<file path="src/rtl/sb_mixer_lo_ctrl.sv">
// Quadrature LO generator for a switching mixer with serial configuration and optional divider sweep.
// Define SBMIX_SWEEP_EN to build the SWEEP/DONE states and the DIV_END/DWELL registers.
module sb_mixer_lo_ctrl (
  input  logic clk,
  input  logic rst_n,
  input  logic ena,
  input  logic cfg_sclk,
  input  logic cfg_sdi,
  input  logic cfg_csn,
  output logic lo_i,
  output logic lo_q,
  output logic lo_en,
  output logic busy,
  output logic sweep_done
);

  localparam logic [3:0] A_DIV_START = 4'd0;
  localparam logic [3:0] A_CTRL      = 4'd3;
`ifdef SBMIX_SWEEP_EN
  localparam logic [3:0] A_DIV_END   = 4'd1;
  localparam logic [3:0] A_DWELL     = 4'd2;

  typedef enum logic [1:0] {IDLE, RUN, SWEEP, DONE} state_t;
`else
  typedef enum logic [1:0] {IDLE, RUN} state_t;
`endif

  // Reset asserts asynchronously everywhere but releases on a clock edge.
  logic [1:0] rst_sy;
  logic       rst_ni;

  always_ff @(posedge clk or negedge rst_n) begin
    if (!rst_n) rst_sy <= 2'b00;
    else        rst_sy <= {rst_sy[0], 1'b1};
  end

  assign rst_ni = rst_sy[1];

  // ---- serial port: synchronizers, edge detect, shifter
  logic [2:0]  sclk_sy;
  logic [1:0]  sdi_sy;
  logic [2:0]  csn_sy;
  logic        sclk_rise;
  logic        csn_rise;
  logic        csn_s;
  logic [4:0]  bit_cnt;
  logic        frame_wr;
  logic [15:0] shreg;

  always_ff @(posedge clk or negedge rst_ni) begin
    if (!rst_ni) begin
      sclk_sy <= 3'b000;
      sdi_sy  <= 2'b00;
      csn_sy  <= 3'b111;
    end else begin
      sclk_sy <= {sclk_sy[1:0], cfg_sclk};
      sdi_sy  <= {sdi_sy[0], cfg_sdi};
      csn_sy  <= {csn_sy[1:0], cfg_csn};
    end
  end

  assign csn_s     = csn_sy[1];
  assign sclk_rise = sclk_sy[1] & ~sclk_sy[2];
  assign csn_rise  = csn_sy[1] & ~csn_sy[2];

  // Bit counter saturates above 16 so over-long frames are rejected too.
  always_ff @(posedge clk or negedge rst_ni) begin
    if (!rst_ni) begin
      bit_cnt  <= '0;
      frame_wr <= 1'b0;
    end else begin
      frame_wr <= csn_rise && (bit_cnt == 5'd16);
      if (csn_s)
        bit_cnt <= '0;
      else if (sclk_rise && (bit_cnt < 5'd17))
        bit_cnt <= bit_cnt + 5'd1;
    end
  end

  always_ff @(posedge clk) begin
    if (!csn_s && sclk_rise)
      shreg <= {shreg[14:0], sdi_sy[1]};
  end

  logic [3:0]  wr_addr;
  logic [11:0] wr_data;
  logic        ctrl_wr;
  logic        run_bit;

  assign wr_addr = shreg[15:12];
  assign wr_data = shreg[11:0];
  assign ctrl_wr = frame_wr && (wr_addr == A_CTRL);
  assign run_bit = wr_data[0];

  // ---- configuration registers
  logic [11:0] div_start;
`ifdef SBMIX_SWEEP_EN
  logic [11:0] div_end;
  logic [11:0] dwell;
  logic        sweep_bit;
  logic        unused_data;

  assign sweep_bit   = wr_data[1];
  assign unused_data = ^wr_data[11:2];

  always_ff @(posedge clk or negedge rst_ni) begin
    if (!rst_ni) begin
      div_start <= '0;
      div_end   <= '0;
      dwell     <= '0;
    end else if (frame_wr) begin
      if (wr_addr == A_DIV_START) div_start <= wr_data;
      if (wr_addr == A_DIV_END)   div_end   <= wr_data;
      if (wr_addr == A_DWELL)     dwell     <= wr_data;
    end
  end
`else
  logic unused_data;

  assign unused_data = ^wr_data[11:1];

  always_ff @(posedge clk or negedge rst_ni) begin
    if (!rst_ni)
      div_start <= '0;
    else if (frame_wr && (wr_addr == A_DIV_START))
      div_start <= wr_data;
  end
`endif

  // ---- phase generator and control FSM
  function automatic logic lo_i_of(input logic [1:0] p);
    return ~p[1];
  endfunction

  function automatic logic lo_q_of(input logic [1:0] p);
    return p[1] ^ p[0];
  endfunction

  state_t      state;
  logic [11:0] div;
  logic [11:0] div_nxt;
  logic [11:0] cnt;
  logic [1:0]  phase;
  logic        active;
  logic        tick;
  logic [11:0] div_rearm;

  assign tick = (cnt == div);

  // A CTRL run write landing exactly on the wrap still retunes at that wrap.
  assign div_rearm = (ctrl_wr && run_bit && (state == RUN)) ? div_start : div_nxt;

`ifdef SBMIX_SWEEP_EN
  logic [11:0] dwl_cnt;
  logic        dwl_last;
  logic        sweep_done_r;

  assign active     = (state == RUN) || (state == SWEEP);
  assign dwl_last   = ({1'b0, dwl_cnt} + 13'd1) >= {1'b0, dwell};
  assign sweep_done = sweep_done_r;
`else
  assign active     = (state == RUN);
  assign sweep_done = 1'b0;
`endif

  always_ff @(posedge clk or negedge rst_ni) begin
    if (!rst_ni) begin
      state   <= IDLE;
      div     <= '0;
      div_nxt <= '0;
      cnt     <= '0;
      phase   <= '0;
      lo_i    <= 1'b0;
      lo_q    <= 1'b0;
      lo_en   <= 1'b0;
      busy    <= 1'b0;
`ifdef SBMIX_SWEEP_EN
      dwl_cnt      <= '0;
      sweep_done_r <= 1'b0;
`endif
    end else begin
      if (active) begin
        lo_en <= ena;
        busy  <= 1'b1;
        if (ena) begin
          if (tick) begin
            cnt   <= '0;
            phase <= phase + 2'd1;
            lo_i  <= lo_i_of(phase + 2'd1);
            lo_q  <= lo_q_of(phase + 2'd1);
            // Divider changes only on the p3->p0 wrap, never mid-period.
            if (phase == 2'd3) begin
`ifdef SBMIX_SWEEP_EN
              if (state == SWEEP) begin
                if (dwl_last) begin
                  dwl_cnt <= '0;
                  if (div == div_end) begin
                    state        <= DONE;
                    lo_en        <= 1'b0;
                    busy         <= 1'b0;
                    sweep_done_r <= 1'b1;
                    lo_i         <= 1'b1;
                    lo_q         <= 1'b0;
                  end else if (div < div_end) begin
                    div <= div + 12'd1;
                  end else begin
                    div <= div - 12'd1;
                  end
                end else begin
                  dwl_cnt <= dwl_cnt + 12'd1;
                end
              end else
`endif
                div <= div_rearm;
            end
          end else begin
            cnt <= cnt + 12'd1;
          end
        end
      end

      if (ctrl_wr) begin
`ifdef SBMIX_SWEEP_EN
        sweep_done_r <= 1'b0;
        if (!run_bit || (state == DONE)) begin
`else
        if (!run_bit) begin
`endif
          state <= IDLE;
          lo_i  <= 1'b0;
          lo_q  <= 1'b0;
          lo_en <= 1'b0;
          busy  <= 1'b0;
        end else if (state == IDLE) begin
`ifdef SBMIX_SWEEP_EN
          state   <= sweep_bit ? SWEEP : RUN;
          dwl_cnt <= '0;
`else
          state   <= RUN;
`endif
          div     <= div_start;
          div_nxt <= div_start;
          cnt     <= '0;
          phase   <= '0;
          lo_i    <= 1'b1;
          lo_q    <= 1'b0;
          lo_en   <= ena;
          busy    <= 1'b1;
        end else if (state == RUN) begin
          div_nxt <= div_start;
        end
      end
    end
  end

endmodule

</file>
<file path="config.mk">
export PLATFORM = ihp-sg13g2
export DESIGN_NAME = sb_mixer_lo_ctrl
export DESIGN_NICKNAME = d
export VERILOG_FILES = /design/src/rtl/sb_mixer_lo_ctrl.sv
export SDC_FILE = /design/constraint.sdc
export NUM_CORES = 1
export LEC_CHECK = 0
export BUFFER_PORTS_ARGS = -buffer_cell sg13g2_buf_2
export CORE_ASPECT_RATIO = 2
export CORE_MARGIN = 22
export CORE_UTILIZATION = 40
export DETAILED_ROUTE_END_ITERATION = 8
export GPL_TIMING_DRIVEN = 0
export PLACE_DENSITY_LB_ADDON = 0.08
export SLEW_MARGIN = 40
export SYNTH_ARGS = -nofsm -noshare
export SYNTH_HDL_FRONTEND = slang
export SYNTH_SLANG_ARGS = --single-unit
</file>
<file path="constraint.sdc">
create_clock -name clk -period 1.5 [get_ports clk]
set_input_delay 0.225 -clock clk [delete_from_list [all_inputs] [get_ports clk]]
set_output_delay 0.225 -clock clk [all_outputs]
set_load 0.02 [all_outputs]
</file>
<file path="ihp-sg13g2_excerpts/config.mk">
# From ihp-sg13g2/config.mk (excerpt)
# A value set with ?= is a default, which the design's own settings replace.
export DONT_USE_CELLS += \
sg13g2_lgcp_1 \
sg13g2_sighold \
sg13g2_slgcp_1 \
sg13g2_dfrbp_2
export CORE_MARGIN ?= 17.5
export PLACE_DENSITY ?= 0.65
export MIN_ROUTING_LAYER    ?= Metal2
export MAX_ROUTING_LAYER    ?= Metal5
</file>
<file path="ihp-sg13g2_excerpts/tech.lef">
# From ihp-sg13g2/lef/sg13g2_tech.lef (excerpt)
LAYER Metal2
  TYPE ROUTING ;
  DIRECTION VERTICAL ;
  PITCH 0.48 ;
  WIDTH 0.20 ;
END Metal2
LAYER Metal3
  TYPE ROUTING ;
  DIRECTION HORIZONTAL ;
  PITCH 0.42 ;
  WIDTH 0.20 ;
END Metal3
LAYER Metal4
  TYPE ROUTING ;
  DIRECTION VERTICAL ;
  PITCH 0.48 ;
  WIDTH 0.20 ;
END Metal4
LAYER Metal5
  TYPE ROUTING ;
  DIRECTION HORIZONTAL ;
  PITCH 0.42 ;
  WIDTH 0.20 ;
END Metal5
# From ihp-sg13g2/lef/sg13g2_stdcell.lef (excerpt)
SITE CoreSite
  CLASS CORE ;
  SIZE 0.48 BY 3.78 ;
END CoreSite
</file>
<file path="ihp-sg13g2_excerpts/setRC.tcl">
# From ihp-sg13g2/setRC.tcl (excerpt)
# Resistance in kohm and capacitance in pF, per um of wire. Final timing uses extracted values instead.
set_layer_rc -layer Metal2 -resistance 2.53519E-03 -capacitance 1.69121E-04
set_layer_rc -layer Metal3 -resistance 1.54329E-03 -capacitance 1.82832E-04
set_layer_rc -layer Metal4 -resistance 6.31424E-04 -capacitance 1.66454E-04
set_layer_rc -layer Metal5 -resistance 6.84051E-04 -capacitance 8.57431E-05
set_wire_rc -signal -resistance 2.07259E-03 -capacitance 1.73072E-04
set_wire_rc -clock -resistance 2.48603E-03 -capacitance 1.44812E-04
</file>
<file path="ihp-sg13g2_excerpts/cells.lib">
/* Parts of the Liberty data used for synthesis and timing (excerpt, values as in the source). It
   holds, for a selection of cell families, the type with the most instances after synthesis (run
   1). It also covers part of the worst setup path after layout (run 1). Some of that path's arcs
   have their delay table, with only the index points near the path's slews and loads. Of an arc's
   conditions, only those that set its delay on the path are kept. Further tables are examples, with
   their first few index points only. Other cells, attributes and tables are omitted. */
/* ihp-sg13g2/lib/sg13g2_stdcell_typ_1p20V_25C.lib */
library (sg13g2_stdcell_typ_1p20V_25C) {
  delay_model : table_lookup;
  capacitive_load_unit (1,pf);
  leakage_power_unit : "1pW";
  time_unit : "1ns";
  voltage_unit : "1V";
  input_threshold_pct_fall : 50;
  input_threshold_pct_rise : 50;
  nom_temperature : 25;
  nom_voltage : 1.2;
  output_threshold_pct_fall : 50;
  output_threshold_pct_rise : 50;
  slew_lower_threshold_pct_fall : 20;
  slew_lower_threshold_pct_rise : 20;
  slew_upper_threshold_pct_fall : 80;
  slew_upper_threshold_pct_rise : 80;
  operating_conditions (sg13g2_stdcell_typ_1p20V_25C) {
    process : 1;
    temperature : 25;
    voltage : 1.2;
  }
  power_lut_template (POWER_7x7ds1) {
    variable_1 : input_transition_time;
    variable_2 : total_output_net_capacitance;
  }
  lu_table_template (TIMING_DELAY_7x7ds1) {
    variable_1 : input_net_transition;
    variable_2 : total_output_net_capacitance;
  }
  power_lut_template (passive_POWER_7x1ds1) {
    variable_1 : input_transition_time;
  }
  cell (sg13g2_a221oi_1) {
    area : 14.5152;
    pin (Y) {
      direction : "output";
      function : "!((A1*A2)+(B1*B2)+C1)";
      timing () {
        related_pin : "A2";
        timing_sense : negative_unate;
        timing_type : combinational;
        when : "(A1 * B1 * !B2 * !C1)";
        cell_rise (TIMING_DELAY_7x7ds1) {
          index_1 ("0.0186, 0.0966, 0.174");
          index_2 ("0.001, 0.0234");
          values ( \
            "0.118621, 0.318279", \
            "0.148888, 0.349803", \
            "0.16945, 0.373222" \
          );
        }
      }
    }
    pin (A1) {
      direction : "input";
      capacitance : 0.00296655;
      rise_capacitance : 0.00294125;
      fall_capacitance : 0.00299185;
    }
    pin (A2) {
      direction : "input";
      capacitance : 0.00300247;
      rise_capacitance : 0.00305076;
      fall_capacitance : 0.00295419;
    }
    pin (B1) {
      direction : "input";
      capacitance : 0.00292453;
      rise_capacitance : 0.00291621;
      fall_capacitance : 0.00293285;
    }
    pin (B2) {
      direction : "input";
      capacitance : 0.00302059;
      rise_capacitance : 0.00308525;
      fall_capacitance : 0.00295594;
    }
    pin (C1) {
      direction : "input";
      capacitance : 0.0028559;
      rise_capacitance : 0.00293337;
      fall_capacitance : 0.00277843;
    }
  }
  cell (sg13g2_and2_2) {
    area : 10.8864;
    pin (X) {
      direction : "output";
      function : "(A*B)";
      timing () {
        related_pin : "B";
        timing_sense : positive_unate;
        timing_type : combinational;
        cell_fall (TIMING_DELAY_7x7ds1) {
          index_1 ("0.0186, 0.0966");
          index_2 ("0.001, 0.0468");
          values ( \
            "0.074497, 0.139171", \
            "0.114146, 0.179688" \
          );
        }
      }
    }
    pin (A) {
      direction : "input";
      capacitance : 0.00253864;
      rise_capacitance : 0.00254264;
      fall_capacitance : 0.00253463;
    }
    pin (B) {
      direction : "input";
      capacitance : 0.00255322;
      rise_capacitance : 0.00261141;
      fall_capacitance : 0.00249503;
    }
  }
  cell (sg13g2_dfrbpq_1) {
    area : 48.9888;
    cell_leakage_power : 510.516;
    pin (Q) {
      direction : "output";
      function : "IQ";
      timing () {
        related_pin : "CLK";
        timing_sense : non_unate;
        timing_type : rising_edge;
        cell_fall (TIMING_DELAY_7x7ds1) {
          index_1 ("0.0186, 0.0966");
          index_2 ("0.001, 0.0234");
          values ( \
            "0.154285, 0.209118", \
            "0.191894, 0.246853" \
          );
        }
      }
    }
    pin (CLK) {
      direction : "input";
      capacitance : 0.00276968;
      rise_capacitance : 0.00296935;
      fall_capacitance : 0.00253673;
      internal_power () {
        rise_power (passive_POWER_7x1ds1) {
          index_1 ("0.0186, 0.0966");
          values ( \
            "0.0110468, 0.0106605" \
          );
        }
      }
    }
    pin (D) {
      direction : "input";
      capacitance : 0.00141962;
      rise_capacitance : 0.00140953;
      fall_capacitance : 0.00142972;
    }
    pin (RESET_B) {
      direction : "input";
      capacitance : 0.00508666;
      rise_capacitance : 0.00509659;
      fall_capacitance : 0.00507838;
    }
    ff (IQ,IQN) {
      clear : "RESET_B'";
      clocked_on : "CLK";
      next_state : "D";
    }
  }
  cell (sg13g2_mux2_1) {
    area : 18.144;
    cell_leakage_power : 246.339;
    pin (X) {
      direction : "output";
      function : "(!S*A0)+(S*A1)";
      internal_power () {
        related_pin : "S";
        rise_power (POWER_7x7ds1) {
          index_1 ("0.0186, 0.0966, 0.174");
          index_2 ("0.001, 0.0234");
          values ( \
            "0.00907677, 0.00945737", \
            "0.00898543, 0.00934673", \
            "0.00895423, 0.00924473" \
          );
        }
      }
    }
    pin (A0) {
      direction : "input";
      capacitance : 0.00278055;
      rise_capacitance : 0.00282301;
      fall_capacitance : 0.00273808;
    }
    pin (A1) {
      direction : "input";
      capacitance : 0.00288461;
      rise_capacitance : 0.0029269;
      fall_capacitance : 0.00284232;
    }
    pin (S) {
      direction : "input";
      capacitance : 0.00505031;
      rise_capacitance : 0.00509659;
      fall_capacitance : 0.00500403;
    }
  }
  cell (sg13g2_nor2_2) {
    area : 10.8864;
    pin (Y) {
      direction : "output";
      function : "!(A+B)";
      timing () {
        related_pin : "A";
        timing_sense : negative_unate;
        timing_type : combinational;
        cell_rise (TIMING_DELAY_7x7ds1) {
          index_1 ("0.0186, 0.0966");
          index_2 ("0.001, 0.0234");
          values ( \
            "0.0393946, 0.106203", \
            "0.0627281, 0.136898" \
          );
        }
      }
    }
    pin (A) {
      direction : "input";
      capacitance : 0.00580332;
      rise_capacitance : 0.0057576;
      fall_capacitance : 0.00584904;
    }
    pin (B) {
      direction : "input";
      capacitance : 0.00560432;
      rise_capacitance : 0.00575112;
      fall_capacitance : 0.00545751;
    }
  }
  cell (sg13g2_xor2_1) {
    area : 14.5152;
    cell_leakage_power : 184.817;
    pin (X) {
      direction : "output";
      function : "(A^B)";
    }
    pin (A) {
      direction : "input";
      capacitance : 0.00574527;
      rise_capacitance : 0.00581365;
      fall_capacitance : 0.00567688;
    }
    pin (B) {
      direction : "input";
      capacitance : 0.00513561;
      rise_capacitance : 0.00521677;
      fall_capacitance : 0.00505445;
    }
  }
}
</file>
## Cells and area after synthesis (run 1), for the excerpt's cell types

Instances and area:

| library cell | number | area (sq um) |
|---|---|---|
| dfrbpq_1 | 87 | 4,262.0 |
| mux2_1 | 74 | 1,342.7 |
| xor2_1 | 21 | 304.8 |
| a221oi_1 | 2 | 29.0 |
| types not in the excerpt (27) | 131 | 1,295.4 |
| total | 315 | 7,234.0 |

## Worst setup path after layout (run 1), arc by arc

With extracted wires. A load is pins plus wire; the timer also models wire resistance, so a delay can differ from the table's value at that load.

- Path type: register to register
- Launch clock arrival: 0.2884 ns

Arc by arc:

| library cell | timing arc | edges | wire delay to the input (ns) | slew at the input (ns) | fanout | output load (pF) | arc delay (ns) | output arrival (ns) |
|---|---|---|---|---|---|---|---|---|
| dfrbpq_1 | CLK->Q | rise->fall | 0.0000 | 0.0276 | 3 | 0.0161 | 0.1955 | 0.4839 |
| nor2_2 | A->Y | fall->rise | 0.0003 | 0.0574 | 2 | 0.0088 | 0.0755 | 0.5596 |
| nand4_1 | A->Y | rise->fall | 0.0001 | 0.0565 | 2 | 0.0084 | 0.1302 | 0.6900 |
| buf_1 | A->X | fall->fall | 0.0001 | 0.1278 | 1 | 0.0051 | 0.1041 | 0.7942 |
| buf_1 | A->X | fall->fall | 0.0000 | 0.0291 | 1 | 0.0028 | 0.0615 | 0.8557 |
| buf_1 | A->X | fall->fall | 0.0000 | 0.0194 | 1 | 0.0074 | 0.0687 | 0.9245 |
| buf_1 | A->X | fall->fall | 0.0001 | 0.0319 | 1 | 0.0045 | 0.0669 | 0.9915 |
| buf_1 | A->X | fall->fall | 0.0000 | 0.0240 | 1 | 0.0033 | 0.0607 | 1.0522 |
| buf_1 | A->X | fall->fall | 0.0000 | 0.0206 | 1 | 0.0029 | 0.0582 | 1.1104 |
| buf_1 | A->X | fall->fall | 0.0000 | 0.0194 | 1 | 0.0043 | 0.0612 | 1.1716 |
| buf_1 | A->X | fall->fall | 0.0000 | 0.0233 | 4 | 0.0278 | 0.1193 | 1.2909 |
| and2_2 | B->X | fall->fall | 0.0005 | 0.0919 | 3 | 0.0145 | 0.1310 | 1.4224 |
| a221oi_1 | A2->Y | fall->rise | 0.0002 | 0.0394 | 1 | 0.0031 | 0.1454 | 1.5680 |

- Arrival: 1.5680 ns
- Required time: 1.6509 ns
- Path slack: 0.0829 ns

==> metrics.txt, run 1 <==
vias in the first global route=2,568; endpoints failing hold=0; Sink Count=87; Die Span X=139 um; gp weighted congestion=0.483; fmax=706 MHz; iteration-0 DRC count of the detailed router=109; most instantiated cells after synthesis=dfrbpq_1 (87), mux2_1 (74), xor2_1 (21); max-slew violations=0; Syn Area/Cell=23.0 um^2; violated checks=max-fanout violations; Metal2 wire length=7.49 mm; cells after synthesis=315; grt ovf=0; Clock Latency Late Sink=0.29 ns; Tot GR Track Use=5.23%; # IOs=11; CTS tree=done; Routed WL=11.9 mm; Metal4 wire len=323 um; H-tree depth=4; clock-pin slew on the worst setup and hold paths=0.03 ns; worst r2r path cells=12; vias=2,513; Die ar.=32,600 um^2; Arr. time, crit path=1.57 ns; VDD IR max=15,200 uV; cell taking the most area after synthesis=dfrbpq_1; Critical Path End Type=flip-flop; P&R area growth vs syn=19.7%; CTS Buf Count=17; Die H=234 um; Startpoint Class=flip-flop; most common cell in the netlist=dfrbpq_1; Core Region=17,900 um^2; Hold Path Sink=csn_sy[0]; post-route total power=5.81 mW; critical path type=reg -> reg; register bit total from synthesis=87; Slew @ Worst Pin=0.278 ns; DR WL Metal3=4.07 mm; worst setup margin=0.0829 ns; post-synthesis sequential area ratio=58.9%; Starting Density=40.5%; Hold Crit Class=in -> reg; Crit Reg-Reg Endpoint=lo_i; FF-to-FF setup slack=0.08 ns; Main synth FF type=dfrbpq_1; Final #Nets=409; fin crit period=1.42 ns; largest net degree at the start of global routing=17; Rows=50; Pre-Repair DR Iteration Count=4; placed cells=363; DR vias/cell=6.04; initial antenna violation count=0; Yosys top cell area share=58.9%; cell area after technology mapping=7230 um^2; root buffer cell=buf_8; Synth warnings=1; ant diodes=0; worst clock skew=0.00519 ns; pwr/cell area=670 nW/um^2; fraction of layout cells with a size suffix above 1=12.5%; slew margin rel.=88.9%; WHS Path Cells=2; Residual DRC=0; CP Data Required Time=1.65 ns; Synth area leaders=dfrbpq_1 (59%), mux2_1 (19%), xor2_1 (4.2%); Max Fanout on Critical Path=4; LEAKAGE=637 nW; Hold Startpoint=cfg_csn; Netlist cell types=31; FF-to-FF Start=shreg[14]; drt wl/cell=28.6 um; final std cells w/o fill=416; Max Root-Sink Buffers=2; max-fanout violation count=1; Tapcells=0; fin crit share=94.5%; PortBufs=9; first-pass GRT wire length=17.9 mm; detailed placement HPWL=8.80 mm; Final setup viols=0; Routed Antenna Nets=0; outcome=complete, but fails checks; pre-CTS WS=-0.334 ns; Max Cap Violations=0
worst max-delay path by stage:
stage / cells after the start / endpoint / from
2_1_floorplan: 6 / div[10] / cnt[5]
3_3_place_gp: 6 / div[2] / cnt[2]
3_5_place_dp: 7 / div[4] / cnt[5]
4_1_cts: 9 / div[0] / cnt[3]
5_1_grt: 12 / lo_i / shreg[14]
6_report: 12 / lo_i / shreg[14]
final cells by class:
| cell class | count | area (um^2) |
|---|---|---|
| flip-flops and latches | 87 | 4270 |
| fillers | 985 | 9210 |
| multi-input cells | 201 | 2740 |
| clock buffers | 23 | 793 |
| inverters | 9 | 49.0 |
| repair buffers | 53 | 455 |
| clock inverters | 9 | 49.0 |
| plain buffers | 16 | 174 |
| tie cells | 18 | 131 |
through the flow:
step | TNS, ns | utilization [%] | hold WS, ns | instance area [um^2]
after detailed placement | -7.42 | 42.5 | 0.184 | 7600
after floorplan | 0 | - | 0.184 | 7350
after global placement | -0.317 | 41.6 | 0.185 | 7430
after CTS | 0 | 47.6 | 0.00184 | 8510
after global routing | -0.0382 | 48.5 | 0.00769 | 8660
final | 0 | 48.5 | 0.0353 | 8660
timing repair:
| item | 4_1_cts | 5_1_grt |
|---|---|---|
| pin swaps | 4 | 3 |
| endpoints found under the setup margin | 36 | 25 |
| endpoints found under the hold margin | 0 | 2 |
| setup buffers | 8 | 13 |
| gates resized for setup | 5 | 10 |
| hold buffers | 0 | 2 |
registers in the layout (all words and copies together) (netlist names):
| signal | cells |
|---|---|
| div_start | 12 |
| shreg | 16 |
| sclk_sy | 3 |
| busy | 1 |
| frame_wr | 1 |
| lo_q | 1 |
| lo_en | 1 |
| div | 12 |
| div_nxt | 12 |
| bit_cnt | 5 |
| csn_sy | 3 |
| state | 1 |
| cnt | 12 |
| sdi_sy | 2 |
| phase | 2 |
| rst_sy | 2 |
| lo_i | 1 |
placed cells by master, fill, tap and decap left out, types with 2 or more instances in the layout:
master,n
nor2_1,2
dfrbpq_1,82
buf_8,4
a21oi_1,2
inv_1,18
and4_2,2
o21ai_1,18
buf_16,16
xor2_1,21
buf_4,5
nand3_1,19
xnor2_1,10
buf_2,14
nand2_1,20
and3_1,3
mux2_2,2
dlygate4sd3_1,2
dfrbpq_2,5
buf_1,51
nor4_2,2
tiehi,17
a221oi_1,2
nor3_1,3
mux2_1,74
nand4_1,5
and2_1,7
layer usage:
layer	vias to the layer above	GRT usage [%]	part of all wire (%)
Metal2	1118	15.8	63
Metal3	48	6.33	34
Metal1	1347	-	-
Metal5	-	0	0
Metal4	0	0.101	2.7
critical path, stage by stage, from the launching register on:
cell and delay, ns:
dfrbpq_1 0.20, nor2_2 0.08, nand4_1 0.13, buf_1 0.10
buf_1 0.06, buf_1 0.07, buf_1 0.07, buf_1 0.06
buf_1 0.06, buf_1 0.06, buf_1 0.12, and2_2 0.13
a221oi_1 0.15
power by group:
group          total (mW)  internal [mW]  switching (mW)
logic               0.132         0.0691          0.0633
clock network        2.40           1.66           0.740
registers            3.28           3.22          0.0539
total                5.81           4.95           0.858
cells by family after synthesis:
kind of cell | share of synthesized area, %
XOR/XNOR | 6.22
other | 0.201
AO/OA/AOI/OAI | 3.24
buffers and inverters | 3.09
multiplexers | 19.1
flip-flops | 58.9
AND/OR/NAND/NOR | 9.23
(Power assumes the default switching activity.)
==> run 2, diff against run 1 <==
--- a/config.mk
+++ b/config.mk
@@ -5,6 +5,7 @@
 export SDC_FILE = /design/constraint.sdc
 export NUM_CORES = 1
 export LEC_CHECK = 0
+export ABC_AREA = 1
 export BUFFER_PORTS_ARGS = -buffer_cell sg13g2_buf_2
 export CORE_ASPECT_RATIO = 2
 export CORE_MARGIN = 22
==> run 2 against run 1 <==
Effect of this change:
- the run still ends with max-fanout violations unresolved
- wire length rose by 22%
- cell count increased by 33%
- register-to-register slack hardly changed
- synthesized area rose by 2.1%
- synthesized cell count rose by 46%
==> metrics.txt, run 2 <==
outcome=complete, but fails checks; violated checks=max-fanout violations; Arr. time, crit path=1.60 ns (+0.03 ns); Area after DPL=7770 um^2 (+2.2%); CTS Buf Count=17 (unchanged); fin crit period=1.43 ns (+0.0143 ns); CTS tree=done; clock-pin slew on the worst setup and hold paths=0.03 ns (about the same); pwr/cell area=717 nW/um^2 (+7.0%); Hold Startpoint=cfg_sclk; Pre-Repair DR Iteration Count=4 (unchanged); first-pass GRT wire length=21.7 mm (+22%); Slew @ Worst Pin=0.298 ns (+0.0203 ns); pre-CTS WS=-0.142 ns (+0.191 ns); vias in the first global route=3,030 (+18%); Synth warnings=1 (unchanged); post-synthesis sequential area ratio=57.7% (-1.2 points); Sink Count=87 (unchanged); Max Cap Violations=0 (unchanged); slew margin rel.=88.1% (-0.81 points); Tot GR Track Use=6.29% (+1.1 points); Routed Antenna Nets=0 (unchanged); # IOs=11 (unchanged); Hold WS=0.0189 ns (-0.0163 ns); max reg flops=16 (unchanged); P&R area growth vs syn=19.0%; most common cell in the netlist=nand2_1; fmax=699 MHz (-1.0%); most instantiated cells after synthesis=nand2_1 (103), dfrbpq_1 (87), inv_1 (64); most frequent cells in the layout=nand2_1 (102), dfrbpq_1 (77), inv_1 (71); Routed WL=14.5 mm (+22%); VDD IR max=16,900 uV (+12%); detailed placement HPWL=11.5 mm (+30%); Die Span X=140 um (+0.73%); Startpoint Class=flip-flop; grt ovf=0 (unchanged); gp weighted congestion=0.471 (-2.4%); largest net degree at the start of global routing=17 (unchanged); max-slew violations=0 (unchanged); Final setup viols=0 (unchanged); Synth area leaders=dfrbpq_1 (58%), nand2_1 (10%), o21ai_1 (5.3%); max-fanout violation count=1 (unchanged); worst r2r path cells=9 (-3); TNS Setup=0 ns (unchanged); critical path type=reg -> reg; worst setup margin=0.0686 ns (-0.0143 ns); Die H=236 um (+0.86%); Main synth FF type=dfrbpq_1; largest register by flop count=shreg; fin crit share=95.4% (+0.95 points); initial antenna violation count=0 (unchanged); WHS Path Cells=1 (-1); Netlist cell types=29 (-6.5%); vias=3,425 (+36%); Max Fanout on Critical Path=8 (+4); Crit Reg-Reg Endpoint=div[2]; drt wl/cell=26.2 um (-8.2%); post-route total power=6.31 mW (+8.6%); Critical Path End Type=flip-flop; LEAKAGE=631 nW (-0.90%); cell taking the most area after synthesis=dfrbpq_1; FF-to-FF setup slack=0.07 ns (about the same); Starting Density=40.7% (+0.24 points); ant diodes=0 (unchanged); Final #Nets=547 (+34%); Max Root-Sink Buffers=2 (unchanged); Rows=50 (unchanged); root buffer cell=buf_8; placed cells=510 (+40%); final std cells w/o fill=554 (+33%); Residual DRC=0 (unchanged); design area=8790 um^2 (+1.5%); Tapcells=0 (unchanged); FF-to-FF Start=cnt[10]; CP Data Required Time=1.67 ns (+0.02 ns); DR vias/cell=6.18 (+2.3%); Die ar.=33,100 um^2 (+1.6%); PortBufs=9 (unchanged); H-tree depth=4 (unchanged); cells after synthesis=460 (+46%); Hold Crit Class=in -> reg; Syn Area/Cell=16.1 um^2 (-30%); Clock Latency Late Sink=0.29 ns (about the same); RSZ-0062 raised after global routing=true; Yosys top cell area share=57.7% (-1.2 points); iteration-0 DRC count of the detailed router=233 (+110%); cell area after technology mapping=7390 um^2 (+2.1%); Core Region=18,100 um^2 (+1.5%); most common cell after layout, fill and taps aside=nand2_1; worst clock skew=0.00289 ns (-0.00230 ns); final core utilization=48.5% (about the same); Hold Path Sink=sclk_sy[0]; fraction of layout cells with a size suffix above 1=10.5% (-2.0 points); register bit total from synthesis=87 (unchanged); endpoints failing hold=0 (unchanged)
-- run 2: layout make-up --
cell class                      count  area (um^2)
Multi-Input combinational cell    291         2650
Inverter                           64          352
Sequential cell                    87         4280
Buffer                             16          138
Tie cell                           18          131
Clock inverter                      9         49.0
Timing Repair Buffer               46          405
Fill cell                        1079         9350
Clock buffer                       23          793
-- run 2: worst max-delay path, stage by stage, from the launching register on --
cell	delay [ns]
dfrbpq_2	0.20
xnor2_1	0.14
nand3_1	0.13
nor3_2	0.18
nand3_1	0.17
buf_2	0.12
buf_2	0.13
a21oi_1	0.12
nand2_1	0.08
nand2_1	0.05
-- run 2: report_power, final --
part           switching (mW)  total [mW]  internal (mW)
clock network           0.743        2.40           1.66
logic                   0.264       0.446          0.181
registers               0.130        3.46           3.33
total                    1.14        6.31           5.17
-- run 2: repair_timing --
action                     in CTS  in global routing
setup endpoints to repair      13                 20
hold endpoints to repair        1                  0
hold buffers                    1                  0
resized for setup               5                 17
setup buffers                   3                  8
pin swaps                       3                  7
-- run 2: cell families after synthesis --
group / after synthesis / synth area share (%)
simple gates: 180 / 19.9
flops: 87 / 57.7
compound gates: 96 / 12.8
mux: 1 / 0.246
xor+xnor: 14 / 2.75
buf+inv: 80 / 6.39
other cells: 2 / 0.196
-- run 2: worst max path at each step --
stage	start	to	cells past startpoint	slack, ns
6_report	cnt[10]	div[2]	9	0.07
5_1_grt	cnt[10]	div[10]	11	-0.02
4_1_cts	shreg[13]	div[9]	9	0.006
3_5_place_dp	cnt[2]	div[9]	10	-0.14
3_3_place_gp	frame_wr	div[10]	7	0.07
2_1_floorplan	ena	cnt[11]	9	0.41
-- run 2: routing by layer --
metal / GRT usage (%) / wire length, um / vias to the layer above
Metal4: 0.214 / 1100 / 2
Metal3: 6.59 / 4490 / 136
Metal5: 0 / 1 / -
Metal1: - / - / 1735
Metal2: 20.2 / 8940 / 1552
==> run 3, diff against run 2 <==
--- a/config.mk
+++ b/config.mk
@@ -13,6 +13,7 @@
 export DETAILED_ROUTE_END_ITERATION = 8
 export GPL_TIMING_DRIVEN = 0
 export PLACE_DENSITY_LB_ADDON = 0.08
+export REMOVE_ABC_BUFFERS = 1
 export SLEW_MARGIN = 40
 export SYNTH_ARGS = -nofsm -noshare
 export SYNTH_HDL_FRONTEND = slang
==> run 3 against run 2 <==
Effect of this change:
- the run still ends with max-fanout violations unresolved
- first-iteration DRC count rose by 3.9%
- flip-flop and latch count did not move
- sequential power barely moved
- count of clock-buffer cells in the layout fell by 6
- critical path depth rose by 1
- worst setup slack improved by 0.013 ns
- total power fell by 0.38%
- cell area fell by 0.12%
- core utilization fell by 0.060 points
- global-route usage fell by 0.44 points
- largest cell class unchanged
==> metrics.txt, run 3 (synthesized netlist as in run 2, its figures left out) <==
Tot GR Track Use=5.85% (-0.44 points); outcome=complete, but fails checks; grt ovf=0 (unchanged); fmax=705 MHz (+0.94%); max-slew violations=0 (unchanged); P&R area growth vs syn=18.9%; violated checks=max-fanout violations; register area=4270 um^2 (-0.25%); worst clock skew=0.00893 ns (+0.00604 ns); Routed Antenna Nets=0 (unchanged); slew margin rel.=90.0% (+1.9 points); Sink Count=87 (unchanged); Final setup viols=0 (unchanged); Rows=50 (unchanged); first-pass GRT wire length=20.8 mm (-4.2%); drt wl/cell=24.3 um (-7.5%); post-route total power=6.29 mW (-0.38%); iteration-0 DRC count of the detailed router=242 (+3.9%); Slew @ Worst Pin=0.252 ns (-0.0465 ns); ant diodes=0 (unchanged); max-fanout violation count=1 (unchanged); clock-pin slew on the worst setup and hold paths=0.03 ns (about the same); gp weighted congestion=0.467 (-0.95%); largest net degree at the start of global routing=17 (unchanged); Die H=236 um (unchanged); CTS Buf Count=17 (unchanged); Startpoint Class=flip-flop; most common cell after layout, fill and taps aside=nand2_1; Critical Path End Type=flip-flop; vias in the first global route=3,111 (+2.7%); Arr. time, crit path=1.59 ns (about the same); Core Region=18,100 um^2 (unchanged); PortBufs=9 (unchanged); Routed WL=13.3 mm (-8.3%); fin crit period=1.42 ns (-0.0134 ns); H-tree depth=4 (unchanged); Clock Latency Late Sink=0.30 ns (about the same); most frequent cells in the layout=nand2_1 (99), dfrbpq_1 (83), inv_1 (71); Hold Crit Class=in -> reg; VDD IR max=6060 uV (-64%); DR vias/cell=5.87 (-5.1%); vias=3,222 (-5.9%); TNS Setup=0 ns (unchanged); Die ar.=33,100 um^2 (unchanged); endpoints failing hold=0 (unchanged); FILL cells=1,066 (-1.2%); critical path type=reg -> reg; Starting Density=40.7% (unchanged); fin crit share=94.5% (-0.89 points); Final #Nets=548 (+0.18%); root buffer cell=buf_8; fraction of layout cells with a size suffix above 1=10.2% (-0.27 points); detailed placement HPWL=10.3 mm (-10%); Tapcells=0 (unchanged); area of the multi-input gates=2670 um^2 (+0.82%); pwr/cell area=716 nW/um^2 (-0.26%); # IOs=11 (unchanged); Residual DRC=0 (unchanged); CP Data Required Time=1.67 ns (about the same); initial antenna violation count=0 (unchanged); largest register by flop count=shreg; max reg flops=16 (unchanged); CTS tree=done; Max Cap Violations=0 (unchanged); Die Span X=140 um (unchanged); LEAKAGE=637 nW (+0.88%); Pre-Repair DR Iteration Count=4 (unchanged); Max Fanout on Critical Path=6 (-2); Max Root-Sink Buffers=2 (unchanged)
## run 3: changes by cell type in the layout (fill, tap and decap cells not counted)
cell,before,now
dfrbpq_2,10,4
nor4_2,0,1
buf_2,16,11
dfrbpq_1,77,83
dlygate4sd3_1,1,2
buf_16,17,16
nand2_1,102,99
buf_8,2,3
nand2_2,4,7
nor4_1,1,0
buf_1,49,43
buf_4,0,5
## run 3: stage by stage
| step | setup WS (ns) | cell area (um^2) | cells | util (%) | hold slack, ns |
|---|---|---|---|---|---|
| finish | 0.0820 | 8780 | 549 | 48.4 | 0.0381 |
| global route | -0.0187 | 8780 | 549 | 48.4 | 0.0214 |
| CTS | -0.00784 | 8600 | 534 | 47.4 | 0.0309 |
| detailed placement | -0.400 | 7740 | 507 | 42.7 | 0.186 |
| global placement | -0.589 | 7460 | 469 | 41.1 | 0.184 |
| floorplan | -0.0519 | 7380 | 460 | - | 0.184 |
## run 3: routing by layer
metal / track usage, % / wire length (um) / up-vias
Metal5: 0 / 2 / -
Metal4: 0.185 / 628 / 2
Metal3: 6.90 / 4290 / 74
Metal2: 17.8 / 8400 / 1421
Metal1: - / - / 1725
## run 3: final timing paths
kind	start	end	slack [ns]	cells past startpoint
worst max-delay path	div[11]	cnt[6]	0.08	10
worst min-delay path	cfg_csn	csn_sy[0]	0.04	2
worst max register to register	div[11]	cnt[6]	0.08	10
worst min register to register	sdi_sy[0]	sdi_sy[1]	0.19	0
max in group asynchronous	rst_sy[1]	div_start[7]	0.27	4
min in group asynchronous	rst_n	rst_sy[0]	0.10	1
## run 3: worst max-delay path: stages (launching register included)
cell,delay (ns)
dfrbpq_2,0.20
xor2_1,0.13
inv_1,0.05
nand4_1,0.16
nor2_2,0.15
buf_1,0.10
nand2_1,0.07
nand2_1,0.13
inv_1,0.17
nand3b_1,0.08
o21ai_1,0.06
## run 3: timing repair
item,in CTS,in global routing
setup buffers,0,15
gates resized for setup,15,13
pin swaps,0,7
hold endpoints to repair,2,0
endpoints found under the setup margin,32,22
hold buffers,2,0
## run 3: power breakdown
part           switching, mW  internal, mW
clock network          0.738          1.61
registers              0.134          3.33
logic                  0.285         0.187
## run 3: cell type report
cell class / count / share of cell area [%]
Sequential cell: 87 / 48.6
Multi-Input combinational cell: 291 / 30.4
Clock buffer: 17 / 8.53
Timing Repair Buffer: 63 / 6.42
Inverter: 64 / 4.01
Tie cell: 18 / 1.49
Clock inverter: 9 / 0.558
